File: src/rtl/l1_mem_port_arbiter.sv
// Two-client arbiter for a single memory port: one outstanding transaction, response routed to the owner.
// Optional statistics counters are compiled in when MEM_ARB_STATS_EN is defined.
module l1_mem_port_arbiter #(
  parameter int ADDR_W     = 32,
  parameter int DATA_W     = 32,
  parameter int FIXED_PRIO = 0
) (
  input  logic              clk,
  input  logic              rst_n,
  input  logic              c0_req_valid,
  input  logic              c0_req_we,
  input  logic [ADDR_W-1:0] c0_req_addr,
  input  logic [DATA_W-1:0] c0_req_wdata,
  output logic              c0_resp_valid,
  output logic [DATA_W-1:0] c0_resp_rdata,
  input  logic              c1_req_valid,
  input  logic              c1_req_we,
  input  logic [ADDR_W-1:0] c1_req_addr,
  input  logic [DATA_W-1:0] c1_req_wdata,
  output logic              c1_resp_valid,
  output logic [DATA_W-1:0] c1_resp_rdata,
  output logic              mem_req_valid,
  output logic              mem_req_we,
  output logic [ADDR_W-1:0] mem_req_addr,
  output logic [DATA_W-1:0] mem_req_wdata,
  input  logic              mem_resp_valid,
  input  logic [DATA_W-1:0] mem_resp_rdata,
  output logic              busy,
  output logic              owner
`ifdef MEM_ARB_STATS_EN
  ,
  output logic [31:0]       c0_grants,
  output logic [31:0]       c1_grants,
  output logic [31:0]       contention_cycles
`endif
);

  // Handshake: a client holds req_valid with stable fields until its one-cycle
  // resp_valid; memory sees mem_req_valid held until a one-cycle mem_resp_valid.
  typedef enum logic [1:0] {ST_IDLE, ST_BUSY, ST_RESP} state_t;

  state_t              state_q, state_d;
  logic                we_q, we_d;
  logic [ADDR_W-1:0]   addr_q, addr_d;
  logic [DATA_W-1:0]   wdata_q, wdata_d;
  logic [DATA_W-1:0]   rdata_q, rdata_d;
  logic                owner_q, owner_d;
  logic                last_owner_q, last_owner_d;
  logic                mem_req_valid_q, mem_req_valid_d;
  logic                c0_resp_valid_q, c0_resp_valid_d;
  logic                c1_resp_valid_q, c1_resp_valid_d;
  logic                winner;

  always_comb begin
    winner = 1'b0;
    if (c0_req_valid && c1_req_valid) begin
      winner = (FIXED_PRIO != 0) ? 1'b0 : ~last_owner_q;
    end else begin
      winner = c1_req_valid;
    end
  end

  always_comb begin
    state_d         = state_q;
    we_d            = we_q;
    addr_d          = addr_q;
    wdata_d         = wdata_q;
    rdata_d         = rdata_q;
    owner_d         = owner_q;
    last_owner_d    = last_owner_q;
    mem_req_valid_d = 1'b0;
    c0_resp_valid_d = 1'b0;
    c1_resp_valid_d = 1'b0;
    case (state_q)
      ST_IDLE: begin
        if (c0_req_valid || c1_req_valid) begin
          state_d         = ST_BUSY;
          owner_d         = winner;
          last_owner_d    = winner;
          we_d            = winner ? c1_req_we    : c0_req_we;
          addr_d          = winner ? c1_req_addr  : c0_req_addr;
          wdata_d         = winner ? c1_req_wdata : c0_req_wdata;
          mem_req_valid_d = 1'b1;
        end
      end
      ST_BUSY: begin
        if (mem_resp_valid) begin
          state_d         = ST_RESP;
          rdata_d         = mem_resp_rdata;
          c0_resp_valid_d = ~owner_q;
          c1_resp_valid_d = owner_q;
        end else begin
          mem_req_valid_d = 1'b1;
        end
      end
      ST_RESP: state_d = ST_IDLE;
      default: state_d = ST_IDLE;
    endcase
  end

  always_ff @(posedge clk or negedge rst_n) begin
    if (!rst_n) begin
      state_q         <= ST_IDLE;
      we_q            <= 1'b0;
      addr_q          <= '0;
      wdata_q         <= '0;
      rdata_q         <= '0;
      owner_q         <= 1'b0;
      last_owner_q    <= 1'b1;
      mem_req_valid_q <= 1'b0;
      c0_resp_valid_q <= 1'b0;
      c1_resp_valid_q <= 1'b0;
    end else begin
      state_q         <= state_d;
      we_q            <= we_d;
      addr_q          <= addr_d;
      wdata_q         <= wdata_d;
      rdata_q         <= rdata_d;
      owner_q         <= owner_d;
      last_owner_q    <= last_owner_d;
      mem_req_valid_q <= mem_req_valid_d;
      c0_resp_valid_q <= c0_resp_valid_d;
      c1_resp_valid_q <= c1_resp_valid_d;
    end
  end

  assign mem_req_valid = mem_req_valid_q;
  assign mem_req_we    = we_q;
  assign mem_req_addr  = addr_q;
  assign mem_req_wdata = wdata_q;
  assign c0_resp_valid = c0_resp_valid_q;
  assign c1_resp_valid = c1_resp_valid_q;
  assign c0_resp_rdata = rdata_q;
  assign c1_resp_rdata = rdata_q;
  assign busy          = (state_q != ST_IDLE);
  assign owner         = owner_q;

`ifdef MEM_ARB_STATS_EN
  logic [31:0] c0_grants_q, c0_grants_d;
  logic [31:0] c1_grants_q, c1_grants_d;
  logic [31:0] contention_q, contention_d;
  logic        unserved;

  // At most one client can be waiting in any cycle, so contention steps by one.
  always_comb begin
    unserved = 1'b0;
    if (state_q == ST_IDLE) begin
      unserved = c0_req_valid && c1_req_valid;
    end else begin
      unserved = owner_q ? c0_req_valid : c1_req_valid;
    end
    c0_grants_d  = c0_grants_q;
    c1_grants_d  = c1_grants_q;
    contention_d = contention_q + {31'd0, unserved};
    if ((state_q == ST_IDLE) && (c0_req_valid || c1_req_valid)) begin
      if (winner) c1_grants_d = c1_grants_q + 32'd1;
      else        c0_grants_d = c0_grants_q + 32'd1;
    end
  end

  always_ff @(posedge clk or negedge rst_n) begin
    if (!rst_n) begin
      c0_grants_q  <= '0;
      c1_grants_q  <= '0;
      contention_q <= '0;
    end else begin
      c0_grants_q  <= c0_grants_d;
      c1_grants_q  <= c1_grants_d;
      contention_q <= contention_d;
    end
  end

  assign c0_grants         = c0_grants_q;
  assign c1_grants         = c1_grants_q;
  assign contention_cycles = contention_q;
`endif

endmodule

File: config.mk
export PLATFORM = ihp-sg13g2
export DESIGN_NAME = l1_mem_port_arbiter
export DESIGN_NICKNAME = d
export VERILOG_FILES = /design/src/rtl/l1_mem_port_arbiter.sv
export SDC_FILE = /design/constraint.sdc
export NUM_CORES = 1
export LEC_CHECK = 0
export BUFFER_PORTS_ARGS = -buffer_cell sg13g2_buf_4
export CAP_MARGIN = 20
export CORE_ASPECT_RATIO = 1.1
export CORE_MARGIN = 24
export CORE_UTILIZATION = 38
export CTS_CLUSTER_DIAMETER = 120
export DETAILED_ROUTE_END_ITERATION = 8
export PLACE_DENSITY = 0.68
export SKIP_CTS_REPAIR_TIMING = 1
export SYNTH_ARGS = -nofsm -noshare
export SYNTH_HDL_FRONTEND = slang
export SYNTH_SLANG_ARGS = --single-unit
File: constraint.sdc
create_clock -name clk -period 2.3 [get_ports clk]
set_input_delay 0.345 -clock clk [delete_from_list [all_inputs] [get_ports clk]]
set_output_delay 0.345 -clock clk [all_outputs]
set_load 0.01 [all_outputs]
==> key figures, run 1 <==
Worst setup path
  • Cell repeated most along the worst path: buf_1
  • R2R Path End: mem_req_wdata[24]$_DFFE_PN0P_
  • CP max FO: 8
  • Crit-path slowest cell: buf_1
  • Worst endpoint required time: 2.47 ns
  • WP data arrival: 1.71 ns
  • Worst Reg-to-Reg Cells: 8
  • FF-to-FF setup slack: 0.77 ns
  • Crit end category: flop
  • Slowest stage delay, CP: 0.20 ns
  • Worst r2r src: state_q[1]$_DFFE_PN0P_
  • CP cell instances: nor2_2, buf_1, buf_1, buf_1, buf_1, buf_1, nand4_1, nand3_1
  • CP Launch Type: flop
  • Critical path class: reg -> reg

Run status
  • Failing checks: max-fanout violations
  • Status: finished, violations left

Route
  • Highest metal used: Metal4
  • DRT Wirelength: 30.54 mm
  • DRT Metal2 WL: ~15 mm
  • Antenna Nets Post-Route: 0
  • Routed wl Metal4: 980 um
  • Vias: 5,223
  • Metal3 routed WL: 14.88 mm
  • Routed len/inst: 36.27 um
  • DRC: 0
  • Pre-Repair DR Iteration Count: 6
  • Iteration-0 DRC Markers: between 300 and 400
  • DR vias/cell: 6.203

GRT
  • Initial antenna violation count: 0
  • Gr usage total: 9.071%
  • Vias in the first global route: 5,491
  • Pin count of the biggest net entering global routing: 17
  • Wire length of the first global-routing pass: 43.71 mm
  • Gr ovfl total: 0

STA
  • Final Setup Violations: 0
  • Setup TNS: 0 ns
  • Hold_ws: 0.2384 ns
  • Final WS setup: between 0.7 and 0.8 ns
  • Tmin final: roughly 1.5 ns
  • Tcrit/Tclk final: 66.68%
  • Worst clock skew: approximately 0.0035 ns
  • Worst slew pin tran: 0.2487 ns
  • RSZ-0062 raised after global routing: no
  • Final hold violation count: 0
  • Slew Limit Fails: 0
  • Max Freq: about 0.65 GHz
  • Slew HR: 90.08%
  • Max-fanout violation count: 1

CTS
  • Root buf cell: buf_8
  • Clock slew at reported path FFs: roughly 0.030 ns
  • Clock latency at the later pin of the worst-skew pair: 0.29 ns
  • CTS buffer count: 17
  • Clk buf depth: 2
  • TritonCTS clock tree: done
  • Sinks on the clock net: ~100
  • H-tree depth: 4

Synthesis
  • Synthesized area: 9758 um2
  • Share of the synthesized area in the top cell type: 52.21%
  • Avg Cell Area, Syn: 19.13 um2
  • Top cells by area, synth: dfrbpq_1 52%, nand4_1 15%, o21ai_1 6.4%
  • Yosys reg bits: 104
  • Cells after Synth: 510
  • Ys Warns: 1
  • Syn_nets: 677
  • Synth area leader: dfrbpq_1
  • Synth cell types: 19
  • Sequential element share of the synthesized area: 52.21%

Worst hold path
  • Hold endpoint: mem_req_wdata[28]$_DFFE_PN0P_
  • Worst Hold Class: in -> reg
  • Worst hold path stage count: 3
  • Hold_sp: c0_req_wdata[28]

Placement
  • GPL Wtd Cong: between 0.6 and 0.7
  • Worst slack, placed: 0.7685 ns
  • PortBufs: 300
  • HPWL reported at the end of detailed placement: 26.14 mm
  • Dpl cells: 817

Final layout
  • Share of cells above drive strength 1: 38.95%
  • Ant diodes: 0
  • Layout Cells excl Fill: 842
  • Core Util, Final: 57.84%
  • Synth-to-Final Area Change: 47.06%
  • Filler cells: around 1,300
  • Total Nets Final: 1,003

Floorplan
  • FP Rows: 43
  • Core ar.: 24,810 um2
  • Die height: ~220 um
  • Initial Util: 39.33%
  • Die Wd: 200.8 um
  • Die area: 43,380 um2
  • I/O pin count: between 300 and 400
  • Taps Inserted: 0

Job
  • Max Cap Viol: 0

Pwr
  • Power Dens Cells: between 600 and 700 nW/um2
  • Maximum vdd drop: 7.987 mV
  • Pleak: 780.0 nW
## cell usage after synthesis (all sizes together)
master,count
o21ai,69
mux2,32
nor2b,2
nand4,130
nand3,67
nand2b,2
nand2,3
dfrbpq,104
buf,96
inv,1
nor2,2
and2,2
## final cells by class
cell class | count | area, um2 | share of cell area (%)
Timing Repair Buffer | 403 | 5111 | 35.62
Clock buffer | 17 | 749.3 | 5.222
Sequential cell | 104 | 5095 | 35.50
Inverter | 1 | 10.89 | 0.07586
Multi-Input combinational cell | 309 | 3340 | 23.28
Clock inverter | 8 | 43.55 | 0.3035
## power by group
group	switching [mW]	total, mW	internal (mW)
clock	0.542	1.59	1.05
sequential	0.388	4.04	3.65
combinational	1.55	3.32	1.77
total	2.48	8.96	6.48
## flip-flops by register name, summed over array words and instances (netlist names)
signal / flops
c0_resp_valid: 1
c0_resp_rdata: 32
mem_req_valid: 1
mem_req_wdata: 32
last_owner_q: 1
mem_req_we: 1
c1_resp_valid: 1
state_q: 2
mem_req_addr: 32
owner: 1
## critical path: cells and delay by family, from the launching register on
kind | cells | cell delay (ns)
buffers and inverters | 5 | 0.89
flip-flops | 1 | 0.19
AND/OR/NAND/NOR | 3 | 0.33
## per-stage QoR
stage / total power [mW] / cell area (um2)
2_1_floorplan: 5.791 / 9758
6_report: 8.955 / 14350
5_1_grt: 9.383 / 14350
3_3_place_gp: 7.332 / 13560
4_1_cts: 9.022 / 14350
3_5_place_dp: 7.407 / 13560
## placed cells by master, fill, tap and decap left out, drive strengths merged
cell / instances
nand2b: 2
dfrbpq: 104
nand2: 3
nand4: 130
buf: 420
o21ai: 69
and2: 2
nor2b: 2
nand3: 67
inv: 9
mux2: 32
nor2: 2
## layer usage
metal,up-vias,global-route usage (%)
Metal1,2636,-
Metal5,-,0
Metal3,162,15.18
Metal2,2425,21.17
Metal4,0,0.4763
## worst max path at each step
stage                                          to  cells after the start                    from
floorplan             mem_req_addr[4]$_DFFE_PN0P_                      7            c0_req_valid
global placement      mem_req_addr[0]$_DFFE_PN0P_                      7            c1_req_valid
detailed placement  mem_req_wdata[30]$_DFFE_PN0P_                      7            c1_req_valid
CTS                 mem_req_wdata[24]$_DFFE_PN0P_                      8  state_q[1]$_DFFE_PN0P_
global route        mem_req_wdata[24]$_DFFE_PN0P_                      8  state_q[1]$_DFFE_PN0P_
finish              mem_req_wdata[24]$_DFFE_PN0P_                      8  state_q[1]$_DFFE_PN0P_
## cells by family (layout without fill, tap and decap cells)
| kind of cell | Yosys count | count (layout) | share of synthesized area (%) |
|---|---|---|---|
| AND/OR/NAND/NOR | 208 | 208 | 21.87 |
| flip-flops | 104 | 104 | 52.21 |
| buffers and inverters | 97 | 429 | 13.56 |
| multiplexers | 32 | 32 | 5.950 |
| AO/OA/AOI/OAI | 69 | 69 | 6.415 |
(Power assumes the default switching activity.)
==> inputs of run 2 (changes only) <==
- ABC_AREA: not set -> 1
- PLACE_DENSITY: 0.68 -> 0.72
- clock period: 2.3 -> 1.3 ns (I/O delays scaled with it)
==> run 2 against run 1 <==
Compared with the run above:
- sequential share of layout area grew 0.39 points
- largest cell class unchanged
- the flow still finishes with violations (max-fanout violations)
- critical path depth shrank 3
- largest power group unchanged
- clock skew is 0.00062 ns lower
- first-iteration DRC count decreased by 6.8%
- cell count shrank 0.36%
- sequential power rose by 78%
- register-to-register slack got worse by 0.53 ns
- hold slack got worse by 0.17 ns
- clock power up 75%
- area after synthesis decreased by 9.8%
- combinational power grew 77%
- critical path type unchanged
- wire length shrank 6.1%
==> key figures, run 2 <==
Synthesis
  • Sequential element share of the synthesized area: 57.88% (+5.7 points)
  • Most used flip-flop cell after synthesis: dfrbpq_1
  • Synthesized area: 8802 um2 (-9.8%)
  • Synth cell types: 14 (-5)
  • Largest family of logic cells by synthesized area: simple AND/OR/NAND/NOR gates
  • Top cells by area, synth: dfrbpq_1 58%, nand3_1 13%, nand4_1 8.0%
  • Simple-gate share of the synthesized area: 27.89% (+6.0 points)
  • Syn_nets: 663 (-2.1%)
  • Commonest cells in the netlist: 130 x nand3_1, 104 x dfrbpq_1, 70 x nand2_1, 65 x nand4_1, 64 x buf_1
  • Synth area leader: dfrbpq_1
  • Cells after Synth: 496 (-2.7%)
  • Ys Warns: 1 (unchanged)
  • Post-synthesis compound-gate area fraction: 0.4123% (-6.0 points)
  • Xor/xnor cell area share of the yosys netlist: 0% (unchanged)
  • Avg Cell Area, Syn: 17.75 um2 (-7.3%)
  • Post-synthesis mux area share: 6.597% (+0.65 points)
  • Yosys reg bits: 104 (unchanged)
  • Share of the synthesized area in the top cell type: 57.88% (+5.7 points)
  • Most frequent cell after synthesis: nand3_1

Worst hold path
  • Worst hold path stage count: 2 (-1)
  • Hold_sp: mem_resp_valid
  • Worst Hold Class: in -> reg

Route
  • DR vias/cell: 5.803 (-6.4%)
  • Vias: 4,869 (-6.8%)
  • DRT Wirelength: 28.67 mm (-6.1%)
  • DRC: 0 (unchanged)
  • Routed len/inst: 34.17 um (-5.8%)
  • Iteration-0 DRC Markers: 313 (-6.8%)
  • Pre-Repair DR Iteration Count: 4 (-2)
  • Antenna Nets Post-Route: 0 (unchanged)

STA
  • Setup TNS: 0 ns (unchanged)
  • Max-fanout violation count: 1 (unchanged)
  • Final hold violation count: 0 (unchanged)
  • Max Freq: 0.9401 GHz (+44%)
  • RSZ-0062 raised after global routing: no
  • Final WS setup: 0.2363 ns (-0.5301 ns)
  • Worst slew pin tran: 0.2367 ns (-0.01198 ns)
  • Hold_ws: 0.06750 ns (-0.1709 ns)
  • Worst clock skew: 0.002907 ns (-0.0006192 ns)
  • Slew HR: 90.56% (+0.48 points)
  • Slew Limit Fails: 0 (unchanged)
  • Tcrit/Tclk final: 81.83% (+15 points)
  • Final Setup Violations: 0 (unchanged)
  • Tmin final: 1.064 ns (-0.4699 ns)

CTS
  • H-tree depth: 4 (unchanged)
  • CTS buffer count: 17 (unchanged)
  • Clk buf depth: 2 (unchanged)
  • Clock latency at the later pin of the worst-skew pair: 0.29 ns (about the same)
  • Root buf cell: buf_8
  • TritonCTS clock tree: done
  • Clock slew at reported path FFs: 0.03 ns (about the same)
  • Sinks on the clock net: 104 (unchanged)

Final layout
  • Total Nets Final: 1,000 (-0.30%)
  • Ant diodes: 0 (unchanged)
  • Layout Cells excl Fill: 839 (-0.36%)
  • Area of the multi-input gates: 3072 um2 (-8.0%)
  • Core Util, Final: 63.19% (+5.3 points)
  • Synth-to-Final Area Change: 61.29%
  • Commonest non-fill, non-tap cell in the layout: buf_4
  • Commonest cells after routing, fill and taps aside: 302 x buf_4, 130 x nand3_1, 104 x dfrbpq_1
  • Register Area: 5095 um2 (unchanged)
  • Filler cells: 1,101 (-17%)
  • Share of cells above drive strength 1: 40.64% (+1.7 points)

Worst setup path
  • CP startpoint: state_q[0]$_DFFE_PN0P_
  • CP Launch Type: flop
  • CP cell instances: inv_1, nor2_1, nand2_1, buf_1, mux2_1
  • Critical path class: reg -> reg
  • CP top delay family: simple AND/OR/NAND/NOR gates
  • Crit-path slowest cell: nand2_1
  • Worst r2r src: state_q[0]$_DFFE_PN0P_
  • Worst endpoint required time: 1.48 ns (-0.99 ns)
  • Worst Reg-to-Reg Cells: 5 (-3)
  • Slowest stage delay, CP: 0.23 ns (+0.03 ns)
  • WP data arrival: 1.24 ns (-0.47 ns)
  • Bufs and invs on worst path: 2 (-3)
  • Crit. path cell count: 5 (-3)
  • CP max FO: 8 (unchanged)
  • Crit end category: flop

Job
  • Max Cap Viol: 0 (unchanged)

GRT
  • Gr ovfl total: 0 (unchanged)
  • Wire length of the first global-routing pass: 41.44 mm (-5.2%)
  • Vias in the first global route: 5,267 (-4.1%)
  • Gr usage total: 9.467% (+0.40 points)
  • Pin count of the biggest net entering global routing: 17 (unchanged)
  • Initial antenna violation count: 0 (unchanged)

Floorplan
  • FP Rows: 41 (-4.7%)
  • I/O pin count: 301 (unchanged)
  • Die height: 207.6 um (-3.9%)
  • Core ar.: 22,470 um2 (-9.4%)
  • Die Wd: 193.1 um (-3.8%)
  • Initial Util: 39.18% (-0.15 points)
  • Taps Inserted: 0 (unchanged)
  • Die area: 40,090 um2 (-7.6%)

Placement
  • Worst slack, placed: 0.1912 ns (-0.5773 ns)
  • HPWL reported at the end of detailed placement: 24.81 mm (-5.1%)
  • GPL Wtd Cong: 0.6107 (-4.2%)
  • Dpl cells: 814 (-0.37%)
  • PortBufs: 300 (unchanged)

Pwr
  • Power Dens Cells: 1117 nW/um2 (+79%)
  • Maximum vdd drop: 18.17 mV (+130%)
  • Pleak: 653.3 nW (-16%)

Run status
  • Failing checks: max-fanout violations
  • Status: finished, violations left
## run 2: layout make-up
type / count / share of cell area (%)
Clock buffer: 17 / 5.279
Clock inverter: 8 / 0.3067
Inverter: 6 / 0.2301
Multi-Input combinational cell: 308 / 21.64
Sequential cell: 104 / 35.89
Timing Repair Buffer: 396 / 36.66
## run 2: logic make-up (layout without fill, tap and decap cells)
group,Yosys count,after routing
compound gates,4,4
buf+inv,84,427
flops,104,104
mux,32,32
simple gates,272,272
## run 2: routing by layer
| layer | part of all wire [%] | GRT usage, % | wire, um | vias to the layer above |
|---|---|---|---|---|
| Metal4 | 1.9 | 0 | 542 | 0 |
| Metal3 | 51 | 16.51 | 14650 | 98 |
| Metal1 | - | - | - | 2510 |
| Metal5 | 0 | 0 | 0 | - |
| Metal2 | 47 | 21.88 | 13480 | 2261 |
## run 2: worst paths after layout
| kind | endpoint | slack [ns] |
|---|---|---|
| worst max register to register | c0_resp_rdata[13]$_DFFE_PN0P_ | 0.24 |
| worst min-delay path | mem_req_valid$_DFF_PN0_ | 0.07 |
| worst min register to register | c0_resp_valid$_DFF_PN0_ | 0.29 |
| max in group asynchronous | mem_req_wdata[10]$_DFFE_PN0P_ | 0.75 |
| min in group asynchronous | last_owner_q$_DFFE_PN1P_ | 0.12 |
| worst max-delay path | c0_resp_rdata[13]$_DFFE_PN0P_ | 0.24 |
## run 2: where the power goes
group          switching, mW  internal, mW  total (mW)
clock network          0.929          1.86        2.79
registers              0.686          6.50        7.19
logic                   2.62          3.26        5.88
total                   4.23          11.6        15.9
## run 2: metrics by stage
| stage | total power [mW] | area [um2] |
|---|---|---|
| after global routing | 16.68 | 14200 |
| final | 15.86 | 14200 |
| after global placement | 13.07 | 13400 |
| after detailed placement | 13.18 | 13400 |
| after CTS | 16.03 | 14200 |
| after floorplan | 9.461 | 8802 |
==> inputs of run 3 (changes only) <==
- clock period: 1.3 -> 0.9 ns (I/O delays scaled with it)
==> run 3 against run 2 <==
Compared with the run above:
- the run ends with max-fanout violations, negative setup slack unresolved
- cell count rose by 3.8%
- total power increased by 56%
- critical path depth up 1
- sequential share of layout area fell by 2.6 points
- register-to-register slack lost 0.27 ns
- clock power rose by 44%
- clock-buffer cell count stayed put
- non-clock buffer count rose by 32
- hold slack got worse by 0.040 ns
- die area stayed put
==> key figures, run 3 (synthesis results as in run 2) <==
Run status
  • Status: finished, violations left
  • Failing checks: max-fanout violations, negative setup slack

Placement
  • Worst slack, placed: -0.09540 ns (-0.2866 ns)
  • HPWL reported at the end of detailed placement: 25.18 mm (+1.5%)
  • PortBufs: 300 (unchanged)
  • GPL Wtd Cong: 0.6145 (+0.62%)

GRT
  • Gr ovfl total: 0 (unchanged)
  • Gr usage total: 9.592% (+0.13 points)
  • Wire length of the first global-routing pass: 42.21 mm (+1.9%)
  • Initial antenna violation count: 0 (unchanged)
  • Vias in the first global route: 5,501 (+4.4%)
  • Pin count of the biggest net entering global routing: 17 (unchanged)

STA
  • Max Freq: 1.070 GHz (+14%)
  • Tcrit/Tclk final: 103.8% (+22 points)
  • RSZ-0062 raised after global routing: yes
  • Slew HR: 91.19% (+0.63 points)
  • Worst clock skew: 0.005661 ns (+0.002754 ns)
  • Slew Limit Fails: 0 (unchanged)
  • Tmin final: 0.9341 ns (-0.1296 ns)
  • Final hold violation count: 0 (unchanged)
  • Final WS setup: -0.03415 ns (-0.2704 ns)
  • Worst slew pin tran: 0.2209 ns (-0.01578 ns)
  • Max-fanout violation count: 1 (unchanged)
  • Final Setup Violations: 52 (+52)

Route
  • Pre-Repair DR Iteration Count: 6 (+2)
  • Vias: 5,011 (+2.9%)
  • Routed len/inst: 33.87 um (-0.89%)
  • DRC: 0 (unchanged)
  • DRT Wirelength: 29.50 mm (+2.9%)
  • Iteration-0 DRC Markers: 362 (+16%)
  • Antenna Nets Post-Route: 0 (unchanged)
  • Metal3 routed WL: 14.91 mm (+1.8%)
  • Routed wl Metal4: 642 um (+18%)
  • DR vias/cell: 5.753 (-0.86%)
  • Highest metal used: Metal5
  • DRT Metal2 WL: 13.94 mm (+3.5%)

CTS
  • Clk buf depth: 2 (unchanged)
  • TritonCTS clock tree: done
  • Clock slew at reported path FFs: 0.03 ns (about the same)
  • H-tree depth: 4 (unchanged)
  • Sinks on the clock net: 104 (unchanged)
  • CTS buffer count: 17 (unchanged)
  • Clock latency at the later pin of the worst-skew pair: 0.29 ns (about the same)
  • Root buf cell: buf_8

Floorplan
  • Die area: 40,090 um2 (unchanged)
  • Die Wd: 193.1 um (unchanged)
  • FP Rows: 41 (unchanged)
  • Initial Util: 39.18% (unchanged)
  • Taps Inserted: 0 (unchanged)
  • I/O pin count: 301 (unchanged)
  • Die height: 207.6 um (unchanged)
  • Core ar.: 22,470 um2 (unchanged)

Job
  • Max Cap Viol: 0 (unchanged)

Final layout
  • Synth-to-Final Area Change: 73.92%
  • Share of cells above drive strength 1: 47.30% (+6.7 points)
  • Filler cells: 996 (-9.5%)
  • Total Nets Final: 1,032 (+3.2%)
  • Commonest cells after routing, fill and taps aside: 315 x buf_4, 130 x nand3_1, 103 x dfrbpq_1
  • Commonest non-fill, non-tap cell in the layout: buf_4
  • Core Util, Final: 68.14% (+5.0 points)
  • Ant diodes: 0 (unchanged)

Worst setup path
  • Worst endpoint required time: 1.07 ns (-0.41 ns)
  • Crit end category: flop
  • Critical path class: reg -> reg
  • CP Launch Type: flop
  • WP data arrival: 1.11 ns (-0.13 ns)
  • CP max FO: 8 (unchanged)

Pwr
  • Power Dens Cells: 1620 nW/um2 (+45%)
  • Maximum vdd drop: 11.83 mV (-35%)
  • Pleak: 624.6 nW (-4.4%)

Worst hold path
  • Worst Hold Class: in -> reg
run 3: final timing paths:
kind,startpoint,endpoint,slack (ns),depth (start not counted)
setup / recovery,state_q[1]$_DFFE_PN0P_,c0_resp_rdata[30]$_DFFE_PN0P_,-0.03,6
hold / removal,c0_req_wdata[2],mem_req_wdata[2]$_DFFE_PN0P_,0.03,3
setup reg to reg,state_q[1]$_DFFE_PN0P_,c0_resp_rdata[30]$_DFFE_PN0P_,-0.03,6
hold reg to reg,owner$_DFFE_PN0P_,c0_resp_valid$_DFF_PN0_,0.28,1
max in group asynchronous,rst_n,mem_req_wdata[13]$_DFFE_PN0P_,0.47,3
min in group asynchronous,rst_n,mem_req_wdata[11]$_DFFE_PN0P_,0.06,1
run 3: cell type report:
cell class | instances | area [um2] | share of cell area (%)
clock buffer | 17 | 749.3 | 4.895
clock inverter | 8 | 43.55 | 0.2845
inverter | 6 | 39.92 | 0.2608
multi-input combinational | 308 | 3086 | 20.16
sequential | 104 | 5097 | 33.29
timing repair buffer | 428 | 6292 | 41.10
run 3: power by group:
| part | internal [mW] | total (mW) | switching [mW] |
|---|---|---|---|
| sequential | 9.40 | 10.4 | 0.973 |
| clock | 2.68 | 4.03 | 1.35 |
| combinational | 6.25 | 10.4 | 4.15 |
| total | 18.3 | 24.8 | 6.47 |
run 3: stage by stage:
step / instances / TNS [ns] / cell area [um2] / hold WS (ns) / power [mW]
global placement: 841 / -0.9040 / 14060 / 0.2748 / 19.83
finish: 871 / -0.8150 / 15310 / 0.02762 / 24.81
detailed placement: 841 / -3.532 / 14060 / 0.2751 / 20.00
CTS: 866 / -3.195 / 14860 / -0.01169 / 24.13
floorplan: 496 / 0 / 8802 / 0.2164 / 13.67
global route: 871 / -5.586 / 15310 / 0.003619 / 26.00
run 3: worst max-delay path, cell delays in order (launching register included):
cell	delay, ns
dfrbpq_1	0.17
buf_2	0.08
nor2_1	0.12
nand2_2	0.09
buf_4	0.12
buf_8	0.10
mux2_1	0.14
run 3: per-layer routing:
| metal | up-vias | global-route usage, % |
|---|---|---|
| Metal1 | 2575 | - |
| Metal2 | 2333 | 21.32 |
| Metal3 | 101 | 17.12 |
| Metal5 | - | 0 |
| Metal4 | 2 | 0.3576 |
